Note: the PDK is modified. The flow below ran on IHP SG13G2 with a modified .lib file, in which the cells' delays, pin capacitances and power were randomly rescaled. The results are therefore not those of the original IHP SG13G2. The other PDK files (.lef, .gds, wire RC) are unchanged.

## src/rtl/debounce_sched_pkg.sv

```systemverilog
// debounce_sched_pkg: shared FSM state type and width helpers for debounce_scheduler.
package debounce_sched_pkg;
  typedef enum logic {IDLE, SCAN} state_t;
  function automatic int cnt_width(input int stable_ticks);
    return $clog2(stable_ticks + 1);
  endfunction
  function automatic int idx_width(input int n_btn);
    return (n_btn > 1) ? $clog2(n_btn) : 1;
  endfunction
endpackage

```

## src/rtl/debounce_scheduler_tick_gen.sv

```systemverilog
// tick_gen: free-running divider producing a one-cycle tick every TICK_DIV clocks.
module tick_gen #(
  parameter int TICK_DIV = 1_000_000
) (
  input  logic clk,
  input  logic reset,
  output logic tick
);
  localparam int W = (TICK_DIV > 1) ? $clog2(TICK_DIV) : 1;
  logic [W-1:0] cnt_q, cnt_d;
  always_comb begin
    tick  = cnt_q == W'(TICK_DIV - 1);
    cnt_d = tick ? '0 : cnt_q + 1'b1;
  end
  always_ff @(posedge clk) cnt_q <= reset ? '0 : cnt_d;
endmodule

```

## src/rtl/debounce_scheduler.sv

```systemverilog
// debounce_scheduler: round-robin time-multiplexed debouncer for N_BTN buttons.
// Define DEBOUNCE_RELEASE_EN to generate btn_release pulses; otherwise btn_release is 0.
module debounce_scheduler
  import debounce_sched_pkg::*;
#(
  parameter int N_BTN        = 4,
  parameter int TICK_DIV     = 1_000_000,
  parameter int STABLE_TICKS = 3
) (
  input  logic             clk,
  input  logic             reset,
  input  logic             en,
  input  logic [N_BTN-1:0] btn_in,
  output logic [N_BTN-1:0] btn_level,
  output logic [N_BTN-1:0] btn_press,
  output logic [N_BTN-1:0] btn_release,
  output logic             busy
);
  localparam int CW = cnt_width(STABLE_TICKS);
  localparam int IW = idx_width(N_BTN);
  logic             tick, hit, last;
  state_t           state_q, state_d;
  logic [IW-1:0]    idx_q, idx_d;
  logic [N_BTN-1:0] sync1_q, sync2_q, level_q, level_d, press_q, press_d;
  logic [CW-1:0]    cnt_q [N_BTN];
  logic [CW-1:0]    cnt_d [N_BTN];
`ifdef DEBOUNCE_RELEASE_EN
  logic [N_BTN-1:0] release_q, release_d;
`endif
  tick_gen #(.TICK_DIV(TICK_DIV)) u_tick (.clk(clk), .reset(reset), .tick(tick));
  always_comb begin
    state_d = state_q;
    idx_d   = idx_q;
    level_d = level_q;
    cnt_d   = cnt_q;
    press_d = '0;
`ifdef DEBOUNCE_RELEASE_EN
    release_d = '0;
`endif
    hit  = cnt_q[idx_q] + CW'(1) == CW'(STABLE_TICKS);
    last = idx_q == IW'(N_BTN - 1);
    if (state_q == IDLE) begin
      state_d = (tick && en) ? SCAN : IDLE;
      idx_d   = '0;
    end else begin
      if (sync2_q[idx_q] == level_q[idx_q]) cnt_d[idx_q] = '0;
      else if (hit) begin
        level_d[idx_q] = ~level_q[idx_q];
        cnt_d[idx_q]   = '0;
        press_d[idx_q] = ~level_q[idx_q];
`ifdef DEBOUNCE_RELEASE_EN
        release_d[idx_q] = level_q[idx_q];
`endif
      end else cnt_d[idx_q] = cnt_q[idx_q] + CW'(1);
      state_d = last ? IDLE : SCAN;
      idx_d   = last ? '0 : idx_q + 1'b1;
    end
  end
  always_ff @(posedge clk) begin
    if (reset) begin
      state_q <= IDLE;
      idx_q   <= '0;
      sync1_q <= '0;
      sync2_q <= '0;
      level_q <= '0;
      press_q <= '0;
      cnt_q   <= '{default: '0};
`ifdef DEBOUNCE_RELEASE_EN
      release_q <= '0;
`endif
    end else begin
      state_q <= state_d;
      idx_q   <= idx_d;
      sync1_q <= btn_in;
      sync2_q <= sync1_q;
      level_q <= level_d;
      press_q <= press_d;
      cnt_q   <= cnt_d;
`ifdef DEBOUNCE_RELEASE_EN
      release_q <= release_d;
`endif
    end
  end
  assign btn_level = level_q;
  assign btn_press = press_q;
  assign busy      = state_q == SCAN;
`ifdef DEBOUNCE_RELEASE_EN
  assign btn_release = release_q;
`else
  assign btn_release = '0;
`endif
endmodule

```

## config.mk

```make
export PLATFORM = ihp-sg13g2
export DESIGN_NAME = debounce_scheduler
export DESIGN_NICKNAME = d
export VERILOG_FILES = /design/src/rtl/debounce_sched_pkg.sv /design/src/rtl/debounce_scheduler_tick_gen.sv /design/src/rtl/debounce_scheduler.sv
export SDC_FILE = /design/constraint.sdc
export NUM_CORES = 1
export LEC_CHECK = 0
export ABC_AREA = 1
export BUFFER_PORTS_ARGS = -buffer_cell sg13g2_buf_2
export CORE_MARGIN = 24
export CORE_UTILIZATION = 35
export DETAILED_ROUTE_END_ITERATION = 8
export GPL_TIMING_DRIVEN = 0
export LIB_FILES = /design/modified/sg13g2_stdcell_typ_1p20V_25C.lib
export PLACE_DENSITY = 0.63
export SLEW_MARGIN = 40
export SYNTH_ARGS = -nofsm -noshare
export SYNTH_HDL_FRONTEND = slang
export SYNTH_SLANG_ARGS = --single-unit
```

## constraint.sdc

```tcl
create_clock -name clk -period 3.1 [get_ports clk]
set_input_delay 0.31 -clock clk [delete_from_list [all_inputs] [get_ports clk]]
set_output_delay 0.31 -clock clk [all_outputs]
set_load 0.02 [all_outputs]
```

## ihp-sg13g2_excerpts/config.mk

```make
# Some lines of ihp-sg13g2/config.mk
# A value set with ?= is a default, which the design's own settings replace.
export DONT_USE_CELLS += \
sg13g2_lgcp_1 \
sg13g2_sighold \
sg13g2_slgcp_1 \
sg13g2_dfrbp_2
export CORE_MARGIN ?= 17.5
export PLACE_DENSITY ?= 0.65
export MIN_ROUTING_LAYER    ?= Metal2
export MAX_ROUTING_LAYER    ?= Metal5
```

## ihp-sg13g2_excerpts/tech.lef

```lef
# Some lines of ihp-sg13g2/lef/sg13g2_tech.lef
LAYER Metal2
  TYPE ROUTING ;
  DIRECTION VERTICAL ;
  PITCH 0.48 ;
  WIDTH 0.20 ;
END Metal2
LAYER Metal3
  TYPE ROUTING ;
  DIRECTION HORIZONTAL ;
  PITCH 0.42 ;
  WIDTH 0.20 ;
END Metal3
LAYER Metal4
  TYPE ROUTING ;
  DIRECTION VERTICAL ;
  PITCH 0.48 ;
  WIDTH 0.20 ;
END Metal4
LAYER Metal5
  TYPE ROUTING ;
  DIRECTION HORIZONTAL ;
  PITCH 0.42 ;
  WIDTH 0.20 ;
END Metal5
# Some lines of ihp-sg13g2/lef/sg13g2_stdcell.lef
SITE CoreSite
  CLASS CORE ;
  SIZE 0.48 BY 3.78 ;
END CoreSite
```

## ihp-sg13g2_excerpts/setRC.tcl

```tcl
# Some lines of ihp-sg13g2/setRC.tcl
# kohm/um and pF/um, for estimates until the routed wires are extracted.
set_layer_rc -layer Metal2 -resistance 2.53519E-03 -capacitance 1.69121E-04
set_layer_rc -layer Metal3 -resistance 1.54329E-03 -capacitance 1.82832E-04
set_layer_rc -layer Metal4 -resistance 6.31424E-04 -capacitance 1.66454E-04
set_layer_rc -layer Metal5 -resistance 6.84051E-04 -capacitance 8.57431E-05
set_wire_rc -signal -resistance 2.07259E-03 -capacitance 1.73072E-04
set_wire_rc -clock -resistance 2.48603E-03 -capacitance 1.44812E-04
```

## ihp-sg13g2_excerpts/modified/cells.lib

```liberty
/* Modified .lib (not the original IHP SG13G2 values) */
/* Excerpt of the modified library that the flow read. It holds, for a selection of cell families,
   the type with the most instances after synthesis of the first run. Some cells of the worst setup
   path after layout of the first run are included. Some of that path's arcs have their delay table,
   with only the index points near the path's slews and loads. The other tables are samples, cut to
   their first index points. Everything else is left out. */
/* /design/modified/sg13g2_stdcell_typ_1p20V_25C.lib (modified) */
library (sg13g2_stdcell_typ_1p20V_25C) {
  delay_model : table_lookup;
  capacitive_load_unit (1,pf);
  leakage_power_unit : "1pW";
  time_unit : "1ns";
  voltage_unit : "1V";
  nom_voltage : 1.2;
  power_lut_template (POWER_7x7ds1) {
    variable_1 : input_transition_time;
    variable_2 : total_output_net_capacitance;
  }
  lu_table_template (TIMING_DELAY_7x7ds1) {
    variable_1 : input_net_transition;
    variable_2 : total_output_net_capacitance;
  }
  power_lut_template (passive_POWER_7x1ds1) {
    variable_1 : input_transition_time;
  }
  cell (sg13g2_a21oi_1) {
    area : 9.072;
    cell_leakage_power : 44.646;
    pin (Y) {
      direction : "output";
      function : "!((A1*A2)+B1)";
      timing () {
        related_pin : "A1";
        timing_sense : negative_unate;
        timing_type : combinational;
        cell_rise (TIMING_DELAY_7x7ds1) {
          index_1 ("0.0186, 0.0966, 0.174");
          index_2 ("0.001, 0.0234");
          values ( \
            "0.0501939, 0.191212", \
            "0.0777331, 0.225943", \
            "0.0928082, 0.255144" \
          );
        }
      }
    }
    pin (A1) {
      direction : "input";
      capacitance : 0.00247141;
    }
    pin (A2) {
      direction : "input";
      capacitance : 0.00250058;
    }
    pin (B1) {
      direction : "input";
      capacitance : 0.0023602;
    }
  }
  cell (sg13g2_and3_1) {
    area : 12.7008;
    cell_leakage_power : 95.3303;
    pin (X) {
      direction : "output";
      function : "(A*B*C)";
      timing () {
        related_pin : "A";
        timing_sense : positive_unate;
        timing_type : combinational;
        cell_rise (TIMING_DELAY_7x7ds1) {
          index_1 ("0.0186, 0.0966");
          index_2 ("0.001, 0.0234, 0.039");
          values ( \
            "0.141144, 0.259848, 0.328869", \
            "0.191069, 0.310574, 0.380048" \
          );
        }
      }
    }
    pin (A) {
      direction : "input";
      capacitance : 0.00215536;
    }
    pin (B) {
      direction : "input";
      capacitance : 0.00213725;
    }
    pin (C) {
      direction : "input";
      capacitance : 0.00214411;
    }
  }
  cell (sg13g2_buf_1) {
    area : 7.2576;
    cell_leakage_power : 45.23;
    pin (X) {
      direction : "output";
      function : "A";
    }
    pin (A) {
      direction : "input";
      capacitance : 0.00174281;
    }
  }
  cell (sg13g2_buf_2) {
    area : 9.072;
    pin (X) {
      direction : "output";
      function : "A";
      timing () {
        related_pin : "A";
        timing_sense : positive_unate;
        timing_type : combinational;
        cell_rise (TIMING_DELAY_7x7ds1) {
          index_1 ("0.0966, 0.174, 0.3294");
          index_2 ("0.001, 0.0468");
          values ( \
            "0.137457, 0.242143", \
            "0.173068, 0.279931", \
            "0.224604, 0.337684" \
          );
        }
      }
    }
    pin (A) {
      direction : "input";
      capacitance : 0.00201683;
    }
  }
  cell (sg13g2_dfrbpq_1) {
    area : 48.9888;
    cell_leakage_power : 301.204;
    pin (Q) {
      direction : "output";
      function : "IQ";
      timing () {
        related_pin : "CLK";
        timing_sense : non_unate;
        timing_type : rising_edge;
        cell_rise (TIMING_DELAY_7x7ds1) {
          index_1 ("0.0186, 0.0966");
          index_2 ("0.001, 0.0234");
          values ( \
            "0.167254, 0.237065", \
            "0.207455, 0.277881" \
          );
        }
      }
    }
    pin (CLK) {
      direction : "input";
      capacitance : 0.00235423;
      internal_power () {
        rise_power (passive_POWER_7x1ds1) {
          index_1 ("0.0186, 0.0966");
          values ( \
            "0.00983165, 0.00948784" \
          );
        }
      }
    }
    pin (D) {
      direction : "input";
      capacitance : 0.00120668;
    }
    pin (RESET_B) {
      direction : "input";
      capacitance : 0.00432366;
    }
    ff (IQ,IQN) {
      clear : "RESET_B'";
      clocked_on : "CLK";
      next_state : "D";
    }
  }
  cell (sg13g2_inv_1) {
    area : 5.4432;
    cell_leakage_power : 37.1719;
    pin (Y) {
      direction : "output";
      function : "!(A)";
      timing () {
        related_pin : "A";
        timing_sense : negative_unate;
        timing_type : combinational;
        cell_fall (TIMING_DELAY_7x7ds1) {
          index_1 ("0.0966, 0.174, 0.3294");
          index_2 ("0.001, 0.0234, 0.039");
          values ( \
            "0.0535737, 0.159098, 0.209901", \
            "0.0680492, 0.205058, 0.264832", \
            "0.0863569, 0.273834, 0.350943" \
          );
        }
      }
      internal_power () {
        related_pin : "A";
        rise_power (POWER_7x7ds1) {
          index_1 ("0.0186, 0.0966");
          index_2 ("0.001, 0.0234");
          values ( \
            "0.00200425, 0.00257734", \
            "0.00200365, 0.00225832" \
          );
        }
      }
    }
    pin (A) {
      direction : "input";
      capacitance : 0.00215059;
    }
  }
  cell (sg13g2_nand2_1) {
    area : 7.2576;
    cell_leakage_power : 37.373;
    pin (Y) {
      direction : "output";
      function : "!(A*B)";
      timing () {
        related_pin : "B";
        timing_sense : negative_unate;
        timing_type : combinational;
        cell_fall (TIMING_DELAY_7x7ds1) {
          index_1 ("0.0186, 0.0966");
          index_2 ("0.001, 0.0234, 0.039");
          values ( \
            "0.0431249, 0.157655, 0.235987", \
            "0.0734241, 0.203024, 0.282319" \
          );
        }
      }
    }
    pin (A) {
      direction : "input";
      capacitance : 0.00288593;
    }
    pin (B) {
      direction : "input";
      capacitance : 0.00297812;
    }
  }
  cell (sg13g2_nor2_1) {
    area : 7.2576;
    cell_leakage_power : 44.7787;
    pin (Y) {
      direction : "output";
      function : "!(A+B)";
      timing () {
        related_pin : "B";
        timing_sense : negative_unate;
        timing_type : combinational;
        cell_fall (TIMING_DELAY_7x7ds1) {
          index_1 ("0.174, 0.3294");
          index_2 ("0.001, 0.0234");
          values ( \
            "0.0567253, 0.160323", \
            "0.071624, 0.213781" \
          );
        }
      }
      internal_power () {
        related_pin : "B";
        rise_power (POWER_7x7ds1) {
          index_1 ("0.0186, 0.0966, 0.174");
          index_2 ("0.001, 0.0234");
          values ( \
            "0.00285555, 0.00338965", \
            "0.00274891, 0.00306585", \
            "0.0029459, 0.00303757" \
          );
        }
      }
    }
    pin (A) {
      direction : "input";
      capacitance : 0.00231092;
    }
    pin (B) {
      direction : "input";
      capacitance : 0.00221849;
    }
  }
  cell (sg13g2_o21ai_1) {
    area : 9.072;
    cell_leakage_power : 79.7832;
    pin (Y) {
      direction : "output";
      function : "!((A1+A2)*B1)";
      timing () {
        related_pin : "A1";
        timing_sense : negative_unate;
        timing_type : combinational;
        cell_rise (TIMING_DELAY_7x7ds1) {
          index_1 ("0.0186, 0.0966, 0.174");
          index_2 ("0.001, 0.0234, 0.039");
          values ( \
            "0.0795414, 0.266116, 0.393871", \
            "0.113464, 0.304678, 0.43277", \
            "0.135522, 0.33768, 0.466241" \
          );
        }
      }
    }
    pin (A1) {
      direction : "input";
      capacitance : 0.00296696;
    }
    pin (A2) {
      direction : "input";
      capacitance : 0.00293973;
    }
    pin (B1) {
      direction : "input";
      capacitance : 0.00282447;
    }
  }
  cell (sg13g2_tiehi) {
    area : 7.2576;
    cell_leakage_power : 29.6137;
    pin (L_HI) {
      direction : "output";
      function : "1";
    }
  }
  cell (sg13g2_xnor2_1) {
    area : 14.5152;
    cell_leakage_power : 74.0115;
    pin (Y) {
      direction : "output";
      function : "!(A^B)";
      timing () {
        related_pin : "A";
        timing_sense : non_unate;
        timing_type : combinational;
        cell_rise (TIMING_DELAY_7x7ds1) {
          index_1 ("0.0186, 0.0966, 0.174");
          index_2 ("0.001, 0.0234, 0.039");
          values ( \
            "0.0957371, 0.32809, 0.486371", \
            "0.144211, 0.384706, 0.543627", \
            "0.174323, 0.433606, 0.5939" \
          );
        }
      }
    }
    pin (A) {
      direction : "input";
      capacitance : 0.00410391;
    }
    pin (B) {
      direction : "input";
      capacitance : 0.00371447;
    }
  }
}
```

(results with the modified .lib)
Cells and area after synthesis of the first run, for the excerpt's cell types
{"cell_type": "nor2_1", "count": 52, "area_um2": 377.4}
{"cell_type": "dfrbpq_1", "count": 47, "area_um2": 2302.5}
{"cell_type": "inv_1", "count": 40, "area_um2": 217.7}
{"cell_type": "nand2_1", "count": 19, "area_um2": 137.9}
{"cell_type": "a21oi_1", "count": 10, "area_um2": 90.7}
{"cell_type": "buf_1", "count": 7, "area_um2": 50.8}
{"cell_type": "o21ai_1", "count": 4, "area_um2": 36.3}
{"cell_type": "xnor2_1", "count": 2, "area_um2": 29.0}
{"cell_type": "buf_2", "count": 2, "area_um2": 18.1}
{"cell_type": "and3_1", "count": 1, "area_um2": 12.7}
{"cell_type": "tiehi", "count": 1, "area_um2": 7.3}
{"cell_type": "types not in the excerpt (13)", "count": 73, "area_um2": 758.3}
{"cell_type": "total", "count": 258, "area_um2": 4038.7}

Cell delays on the worst setup path of the routed design of the first run
Loads are pin plus wire capacitance. Wire resistance can move a delay away from a plain table lookup.
{"block": "layout_launch", "path_kind": "register to register", "launch_clk_at_ns": 0.3494}
{"cell_type": "dfrbpq_1", "pins": "CLK->Q", "edges": "rise->rise", "wire_delay_in_ns": 0.0000, "in_slew_ns": 0.0674, "load_pF": 0.0104, "arc_delay_ns": 0.2218, "t_out_ns": 0.5712}
{"cell_type": "nand2_1", "pins": "B->Y", "edges": "rise->fall", "wire_delay_in_ns": 0.0001, "in_slew_ns": 0.0552, "load_pF": 0.0159, "arc_delay_ns": 0.1379, "t_out_ns": 0.7093}
{"cell_type": "nor4_2", "pins": "D->Y", "edges": "fall->rise", "wire_delay_in_ns": 0.0002, "in_slew_ns": 0.1244, "load_pF": 0.0208, "arc_delay_ns": 0.2234, "t_out_ns": 0.9329}
{"cell_type": "inv_1", "pins": "A->Y", "edges": "rise->fall", "wire_delay_in_ns": 0.0002, "in_slew_ns": 0.2404, "load_pF": 0.0031, "arc_delay_ns": 0.0905, "t_out_ns": 1.0235}
{"cell_type": "nor2_1", "pins": "B->Y", "edges": "fall->rise", "wire_delay_in_ns": 0.0000, "in_slew_ns": 0.0672, "load_pF": 0.0102, "arc_delay_ns": 0.1115, "t_out_ns": 1.1351}
{"cell_type": "inv_1", "pins": "A->Y", "edges": "rise->fall", "wire_delay_in_ns": 0.0001, "in_slew_ns": 0.1090, "load_pF": 0.0103, "arc_delay_ns": 0.1018, "t_out_ns": 1.2370}
{"cell_type": "o21ai_1", "pins": "A1->Y", "edges": "fall->rise", "wire_delay_in_ns": 0.0001, "in_slew_ns": 0.0727, "load_pF": 0.0030, "arc_delay_ns": 0.1200, "t_out_ns": 1.3570}
{"cell_type": "buf_2", "pins": "A->X", "edges": "rise->rise", "wire_delay_in_ns": 0.0000, "in_slew_ns": 0.1106, "load_pF": 0.0090, "arc_delay_ns": 0.1622, "t_out_ns": 1.5192}
{"cell_type": "buf_1", "pins": "A->X", "edges": "rise->rise", "wire_delay_in_ns": 0.0000, "in_slew_ns": 0.0489, "load_pF": 0.0305, "arc_delay_ns": 0.2178, "t_out_ns": 1.7370}
{"cell_type": "buf_2", "pins": "A->X", "edges": "rise->rise", "wire_delay_in_ns": 0.0003, "in_slew_ns": 0.1911, "load_pF": 0.0106, "arc_delay_ns": 0.2012, "t_out_ns": 1.9384}
{"cell_type": "buf_1", "pins": "A->X", "edges": "rise->rise", "wire_delay_in_ns": 0.0001, "in_slew_ns": 0.0580, "load_pF": 0.0289, "arc_delay_ns": 0.2172, "t_out_ns": 2.1557}
{"cell_type": "nor2_1", "pins": "B->Y", "edges": "rise->fall", "wire_delay_in_ns": 0.0005, "in_slew_ns": 0.1820, "load_pF": 0.0047, "arc_delay_ns": 0.0747, "t_out_ns": 2.2310}
{"block": "layout_capture", "t_arrival_ns": 2.2310, "required_time_ns": 3.3297, "slack_ns": 1.0987}

(results with the modified .lib)
==> results of run 1 <==
==> worst register-to-register path: stages (launching register included) <==
cell and delay [ns]:
sg13g2_dfrbpq_1 0.22, sg13g2_nand2_1 0.14, sg13g2_nor4_2 0.22, sg13g2_inv_1 0.09, sg13g2_nor2_1 0.11, sg13g2_inv_1 0.10
sg13g2_o21ai_1 0.12, sg13g2_buf_2 0.16, sg13g2_buf_1 0.22, sg13g2_buf_2 0.20, sg13g2_buf_1 0.22, sg13g2_nor2_1 0.08
==> power breakdown <==
group | internal, mW | switching, mW | total [mW]
sequential | 0.730 | 0.00116 | 0.731
combinational | 0.0119 | 0.0168 | 0.0287
clock | 0.153 | 0.115 | 0.267
total | 0.895 | 0.133 | 1.03
==> worst paths after layout <==
check	to	slack (ns)	from	cells past startpoint
setup / recovery	u_tick.cnt_q[0]	1.10	u_tick.cnt_q[0]	11
hold / removal	sync1_q[3]	0.14	btn_in[3]	2
setup reg to reg	u_tick.cnt_q[0]	1.10	u_tick.cnt_q[0]	11
hold reg to reg	sync2_q[0]	0.28	sync1_q[0]	1
==> flip-flops by register name (all words and copies together) (netlist names) <==
name / cells
u_tick.cnt_q: 20
idx_q: 2
busy: 1
sync1_q: 4
cnt_q: 8
sync2_q: 4
btn_press: 4
btn_level: 4
==> cell type report <==
class                   count  area (sq um)  area share
repair buffers             18           156      0.0333
inverters                  42           232      0.0496
clock inverters             1          5.44     0.00116
plain buffers               9          68.9      0.0147
clock buffers               9           131      0.0279
tie cells                  51           370      0.0790
flip-flops and latches     47          2300       0.491
multi-input cells         158          1420       0.303
==> kinds of logic after synthesis <==
group,count (synthesis),share of synthesized area
AND/OR/NAND/NOR,139,0.305
other,2,0.00359
flip-flops,47,0.570
XOR/XNOR,2,0.00719
buffers and inverters,51,0.0746
AO/OA/AOI/OAI,17,0.0395
==> cell usage after synthesis (4+ instances only) <==
cell	instances
sg13g2_o21ai_1	4
sg13g2_dfrbpq_1	47
sg13g2_nand3_1	4
sg13g2_nor2_2	4
sg13g2_buf_1	7
sg13g2_nand2_1	19
sg13g2_nor2b_1	11
sg13g2_nor4_2	4
sg13g2_nor2_1	52
sg13g2_nor3_1	31
sg13g2_inv_1	40
sg13g2_a21oi_1	10
sg13g2_nand4_1	4
==> metal layers <==
layer / global-route usage / routed length, um
Metal3: 0.0615 / 2790
Metal5: 0 / 0
Metal4: 0 / 81
Metal2: 0.0828 / 2900
==> summary by stage, run 1 <==
GRT
The all-layer global routing usage is 0.0355. The final global-route overflow total is 0. The number of antenna violations at the first check in global routing is 0. Entering global routing, the biggest net connects 9 pins. The first global-routing pass estimated 9620 um of wire. The via count of the first global-routing pass is 1,728.

Critical path
The arrival time of the worst setup path is 2.23 ns. In this run the worst path has a maximum fanout of 8. The critical path endpoint category is a register. The worst path buffer plus inverter count is 6. The cell with the largest stage delay on the worst path is sg13g2_dfrbpq_1. The required time of the critical path is 3.33 ns. On the critical path the largest part of the delay comes from buffers and inverters. Walking the worst path, the cells encountered are nand2_1 -> nor4_2 -> inv_1 -> nor2_1 -> inv_1 -> o21ai_1 -> buf_2 -> buf_1 -> buf_2 -> buf_1 -> nor2_1.

On the worst path, the slowest cell contributes a delay of 0.22 ns. STA classifies the critical path startpoint as a register. The critical path is of the register to register type.

Die
The floorplan step defined a die boundary enclosing 24,200 sq um. In this run the core area contains 27 standard-cell rows. Measured along the x axis, the die boundary spans 155 um. The initial core utilization is 0.370. Pin placement for this block handled 20 I/O pins. The region available for standard cell placement spans 10,900 sq um. The design received a total of 0 well taps at floorplan.

The die outline height is 155 um.

STA
The worst hold-check slack is 0.142 ns. The final sum of negative setup slack is 0 ns. Setup violations remaining at the end of the flow were counted as 0. The post-route worst setup slack is 1.10 ns.

The actual transition at the worst max-transition pin is 0.397 ns. The clock arrives with 0.00622 ns of skew. In the finished design, the share of the clock period the worst path needs comes to 0.646. The count of pins over their slew limit is 0. Timing would allow up to 500 MHz.

The number of endpoints with negative hold slack in the final report is 0. The time the final worst path needs with I/O delays and setup is 2.00 ns. Setup repair after global routing left no endpoint under its margin.

The max-fanout violation count is 0. The relative slew slack is 0.842.

Synth
For this run, the register share of the synthesized area comes to 0.570. Averaged over all synthesized cells, the footprint is 15.7 sq um. After technology mapping, the gate count stands at 258.

The share of the synthesized area in the top cell type is 0.570. The dominant cell type by area after synthesis is sg13g2_dfrbpq_1. For this run, the number of Yosys warnings is 1. The post-synthesis sequential element count is 47. The mapped cell area is 4040 sq um. The primary flip-flop cell chosen by synthesis mapping is sg13g2_dfrbpq_1.

By area the synthesized netlist is led by sg13g2_dfrbpq_1 (57%), sg13g2_nor2_1 (9.3%), sg13g2_nor3_1 (7.0%). The distinct cell type count of the synthesized netlist is 24.

Drt
The first detailed-routing pass took 4 iterations. Across all layers, the routed design uses 1,669 vias. After detailed routing, the average wire length per cell comes to 17.2 um. The average vias per placed instance is 4.98. The routed design has 5770 um of wire. The number of antenna-violating nets in the routed design is 0. In the routed design, unresolved DRC markers number 0. After the first detailed-routing iteration, the DRC count stood at 120.

Clock network
The clock net in this run drives a total of 47 sinks. Post-CTS repair changed the size of 0 cells. The tree is rooted in a sg13g2_buf_4. The number of buffers inserted by post-CTS setup repair is 0. The clock edge transition at the registers on the reported setup and hold paths is 0.07 ns. The total clock buffers created by CTS is 9.

The hold buffer count at cts is 0. The depth of the CTS H-tree is 3. TritonCTS built the clock tree.

The latest clock arrival within the worst-skew pair is 0.35 ns. The clock passes through at most 2 buffers.

Power
For this design the static power due to leakage is 203 nW. For this design the ratio of total power to cell area is 219 nW/um^2. The total power of the final layout is 1.03 mW.

The worst-case IR drop observed on VDD is 1.81 mV.

Cells and area
Measured on the finished design, the core utilization comes to 0.429. The library cells used most frequently in the layout, excluding fill and tap cells, are sg13g2_nor2_1 (52), sg13g2_dfrbpq_1 (47), sg13g2_tiehi (47). The number of standard cells in the layout, taps in and fillers out is 335. The final instance area is 4690 sq um. The repair_antennas step left the layout with diodes totalling 0.

In the final layout, the share of cells above drive strength 1 is 0.119. Leaving out fill and tap cells, the most frequent cell in the layout is sg13g2_nor2_1. The final layout contains 343 nets. The number of fill cells in the layout is 716.

The synthesis-to-finish area growth is 16.0%.

Placement
In this run the tool buffered the top-level ports with 14 buffer cells. Routability-driven placement finished with a final weighted congestion of 0.474. The placed cell count is 325. After detailed placement, the total cell area comes to 4550 sq um. Detailed placement finished with a half-perimeter wire length of 4500 um. OpenSTA, run right after detailed placement, puts the worst setup slack at 1.11 ns.

Run status
The run finished with clean final reports.

Flow run
The number of max-capacitance violations reported is 0.

Worst hold path
The min-delay analysis places its worst path in the category input port to register.
No activity file was read; power rests on OpenSTA's default activity.
==> run 2, diff against run 1 <==
- ABC_AREA: 1 -> 0
- PLACE_DENSITY: 0.63 -> 0.65
- clock period: 3.1 -> 1.77 ns (I/O delays scaled with it)
(results with the modified .lib)
==> run 2 against run 1 <==
Compared with the run above:
- setup slack worse by 0.97 ns
- non-clock buffer count is 24 higher
- sequential power up 76%
- largest power group unchanged
- global-route usage down 0.070 points
- critical path depth is 4 lower
- area after synthesis up 0.13%
- cell count shrank 11%
- clock power rose by 75%
==> summary by stage, run 2 <==
Run status
The run finished with clean final reports.

Synth
After synthesis, the largest family of logic cells by area is simple AND/OR/NAND/NOR gates. The post-synthesis share of cell area spent on and, or, nand and nor gates is 0.219 (-0.0861). The post-synthesis sequential element count is 47 (unchanged).

Sorting the synthesized cells by area gives the leading types as sg13g2_dfrbpq_1 (57%), sg13g2_nor2_1 (4.7%), sg13g2_xor2_1 (3.9%). The dominant cell type by area after synthesis is sg13g2_dfrbpq_1. The share of the synthesized area in the top cell type is 0.569 (-0.000783).

The cell count after synthesis was 201 (-22%). The distinct cell type count of the synthesized netlist is 29 (+21%). The mapped cell area was 4040 sq um (+0.13%). The primary flip-flop cell chosen by synthesis mapping is sg13g2_dfrbpq_1. The multiplexer share of the synthesized area came to 0.0646 (+0.0646).

The most frequent cell after synthesis is sg13g2_dfrbpq_1. The count of synthesis-stage warnings from yosys was 1 (unchanged). The post-synthesis average cell area is 20.1 sq um (+29%). The commonest cells after synthesis are sg13g2_dfrbpq_1 (47), sg13g2_nor2_1 (26), sg13g2_nor2b_1 (16).

The share of synthesized area occupied by flip-flops and latches is 0.569 (-0.000783). The synthesized-area fraction occupied by ao, oa, aoi and oai cells was 0.0157 (-0.0238). The post-synthesis xor/xnor area fraction was 0.0754 (+0.0682).

Drt
The DRC violations left is 0 (unchanged). The detailed-route via count is 1,496 (-10%). The average vias per placed instance is 5.00 (+0.43%). The number of violations reported at the end of detailed-routing iteration 0 is 87 (-28%). The number of search-and-repair iterations in the first detailed-routing pass is 4 (unchanged). The sum of routed wire length over all layers was 5690 um (-1.3%). The detailed-route wire length per cell is 19.0 um (+11%). The number of antenna-violating nets in the routed design is 0 (unchanged).

STA
The count of final setup violators is 0 (unchanged). The final sum of negative setup slack came to 0 ns (unchanged). Setup repair after global routing could not meet its margin everywhere. The time the final worst path needs with I/O delays and setup came to 1.64 ns (-0.361 ns). The worst clock skew on the final layout is 0.00566 ns (-0.000565 ns).

The max-fanout violation count is 0 (unchanged). The worst hold-check slack is 0.0441 ns (-0.0980 ns). The post-route fraction of the period consumed by the critical path was 0.927 (+0.281). The relative slew slack was 0.877 (+0.0347). The count of pins over their slew limit is 0 (unchanged). The post-route worst setup slack is 0.130 ns (-0.969 ns). The highest attainable clock frequency is 610 MHz (+22%). The number of endpoints with negative hold slack in the final report is 0 (unchanged). The actual transition at the worst max-transition pin is 0.310 ns (-0.0871 ns).

Critical path
The worst stage delay on the critical path is 0.30 ns (+0.08 ns). The worst path buffer plus inverter count was 2 (-4). The required time of the critical path is 1.99 ns (-1.34 ns).

STA classifies the critical path endpoint as a register. The largest fanout of any net on the critical path was 8 (unchanged). The cell family contributing the most delay on the critical path is multiplexers. The cell with the largest stage delay on the worst path is sg13g2_mux4_1.

The arrival time of the worst setup path is 1.86 ns (-0.37 ns). The critical path goes through buf_16 -> mux4_1 -> xnor2_1 -> nand3b_1 -> buf_8 -> nor2_2 -> mux2_1. STA classifies the critical path startpoint as a register. The critical path is of the register to register type.

GRT
The wire length of the first global-routing pass is 9320 um (-3.2%). The pin count of the biggest net entering global routing is 9 (unchanged). The Metal2 global-route usage is 0.0873 (+0.00455). The via count of the first global-routing pass was 1,564 (-9.5%). The peak-usage layer in the global routing report is Metal2. The number of antenna violations at the first check in global routing was 0 (unchanged). The Metal4 track demand over resource in global routing was 0 (unchanged). The final global-route overflow total is 0 (unchanged). The global-route track usage on Metal3 came to 0.0555 (-0.00599). The all-layer global routing usage is 0.0348 (-0.000704).

Cells and area
From synthesis to final layout, the design area changed by 23.1%. The final instance area was 4980 sq um (+6.2%). The number of fill cells in the layout came to 648 (-9.5%). The largest registers in the layout are u_tick.cnt_q (20), cnt_q (8). The share of the core filled with cells is 0.456 (+0.0267). u_tick.cnt_q holds more flip-flops than any other register. The flip-flop count of the largest register after layout is 20 (unchanged). The number of standard cells in the layout, taps in and fillers out came to 299 (-11%). The library cells used most frequently in the layout, excluding fill and tap cells, are sg13g2_tiehi (47), sg13g2_dfrbpq_1 (39), sg13g2_nor2_1 (26).

The layout net count is 307 (-10%). The antenna cell count is 0 (unchanged). Leaving out fill and tap cells, the most frequent cell in the layout is sg13g2_tiehi. The area taken by flip-flops and latches was 2320 sq um (+0.63%). The share of final-layout standard cells stronger than drive strength 1 is 0.157 (+0.0378).

The multi-input logic area was 1520 sq um (+7.2%).

Placement
The worst-case setup slack after placement is -0.391 ns (-1.50 ns). The number of I/O port buffers was 15 (+1). The placed instance area was 4590 sq um (+0.80%). The placed cell count was 272 (-16%). The routability-driven placement congestion ratio was 0.482 (+1.5%). The HPWL after detailed placement came to 4100 um (-9.0%).

Power
The power per unit of standard cell area is 366 nW/um^2 (+67%). The leakage power summed over all cells is 201 nW (-0.91%). The maximum vdd ir drop is 5.00 mV (+180%).

The total power of the final layout is 1.82 mW (+77%).

Die
The area of the core is 10,900 sq um (unchanged). The total number of tap cells is 0 (unchanged). The die area was 24,200 sq um (about the same).

The number of top-level pins came to 20 (unchanged). The floorplan row count is 27 (unchanged). The die outline height is 155 um (about the same).

The initial core utilization is 0.370 (+0.000498). The width of the die came to 155 um (about the same).

Clock network
The buffer levels on the longest clock path is 2 (unchanged). The total clock buffers created by CTS came to 9 (unchanged). The clock tree root driver cell is sg13g2_buf_4.

The latest clock arrival within the worst-skew pair is 0.34 ns (about the same). The depth of the CTS H-tree is 3 (unchanged). The clock edge transition at the registers on the reported setup and hold paths came to 0.07 ns (about the same).

TritonCTS built the clock tree. The number of clock sinks is 47 (unchanged).

Flow run
The number of max-capacitance violations reported is 0 (unchanged).

Worst hold path
The path class of the tightest hold or removal check is input port to register.
==> run 2: changes by cell type in the layout (fill, tap and decap cells not counted), sizes merged, moves of 6 or more <==
cell,change
xor2,+11
buf,+20
nand2,-11
mux2,+6
xnor2,+8
inv,-36
nor3,-25
nand2b,+6
nor2,-28
==> run 2: worst paths after layout <==
kind	from	cells after the start	slack, ns	to
min	en	3	0.04	busy
min reg2reg	sync1_q[2]	1	0.28	sync2_q[2]
max	idx_q[0]	7	0.13	btn_level[1]
max reg2reg	idx_q[0]	7	0.13	btn_level[1]
==> run 2: layout make-up <==
type / count / share of cell area
Buffer: 9 / 0.0211
Tie cell: 51 / 0.0743
Inverter: 6 / 0.00656
Multi-Input combinational cell: 134 / 0.306
Clock inverter: 1 / 0.00109
Sequential cell: 47 / 0.465
Timing Repair Buffer: 42 / 0.0995
Clock buffer: 9 / 0.0262
==> run 2: kinds of logic (layout without fill, tap and decap cells) <==
group | after synthesis | after routing
simple gates | 96 | 96
flops | 47 | 47
xor+xnor | 21 | 21
buf+inv | 18 | 67
mux | 10 | 10
compound gates | 7 | 7
other cells | 2 | 51
==> run 2: what timing repair did <==
item / CTS / global route
gates resized for setup: 16 / 10
hold buffers: 4 / 0
setup buffers: 8 / 9
hold endpoints to repair: 4 / 0
pin swaps: 7 / 5
setup endpoints to repair: 30 / 20
==> run 2: worst register-to-register path, delay by kind of cell (launching register included) <==
kind / cells / stage delay (ns)
xor gates and xnor gates: 1 / 0.23
buffers and inverters: 2 / 0.29
DFF: 1 / 0.23
muxes: 2 / 0.53
and+or+nand+nor: 2 / 0.25
==> run 2: power breakdown <==
part	switching (mW)	total [mW]	internal, mW
Clock	0.199	0.466	0.267
Combinational	0.0301	0.0693	0.0391
Sequential	0.00373	1.29	1.28
Total	0.233	1.82	1.59
==> run 2: metal layers <==
metal   routed length [um]  part of all wire
Metal5                   0                 0
Metal4                  64             0.011
Metal3                2550              0.45
Metal2                3080              0.54
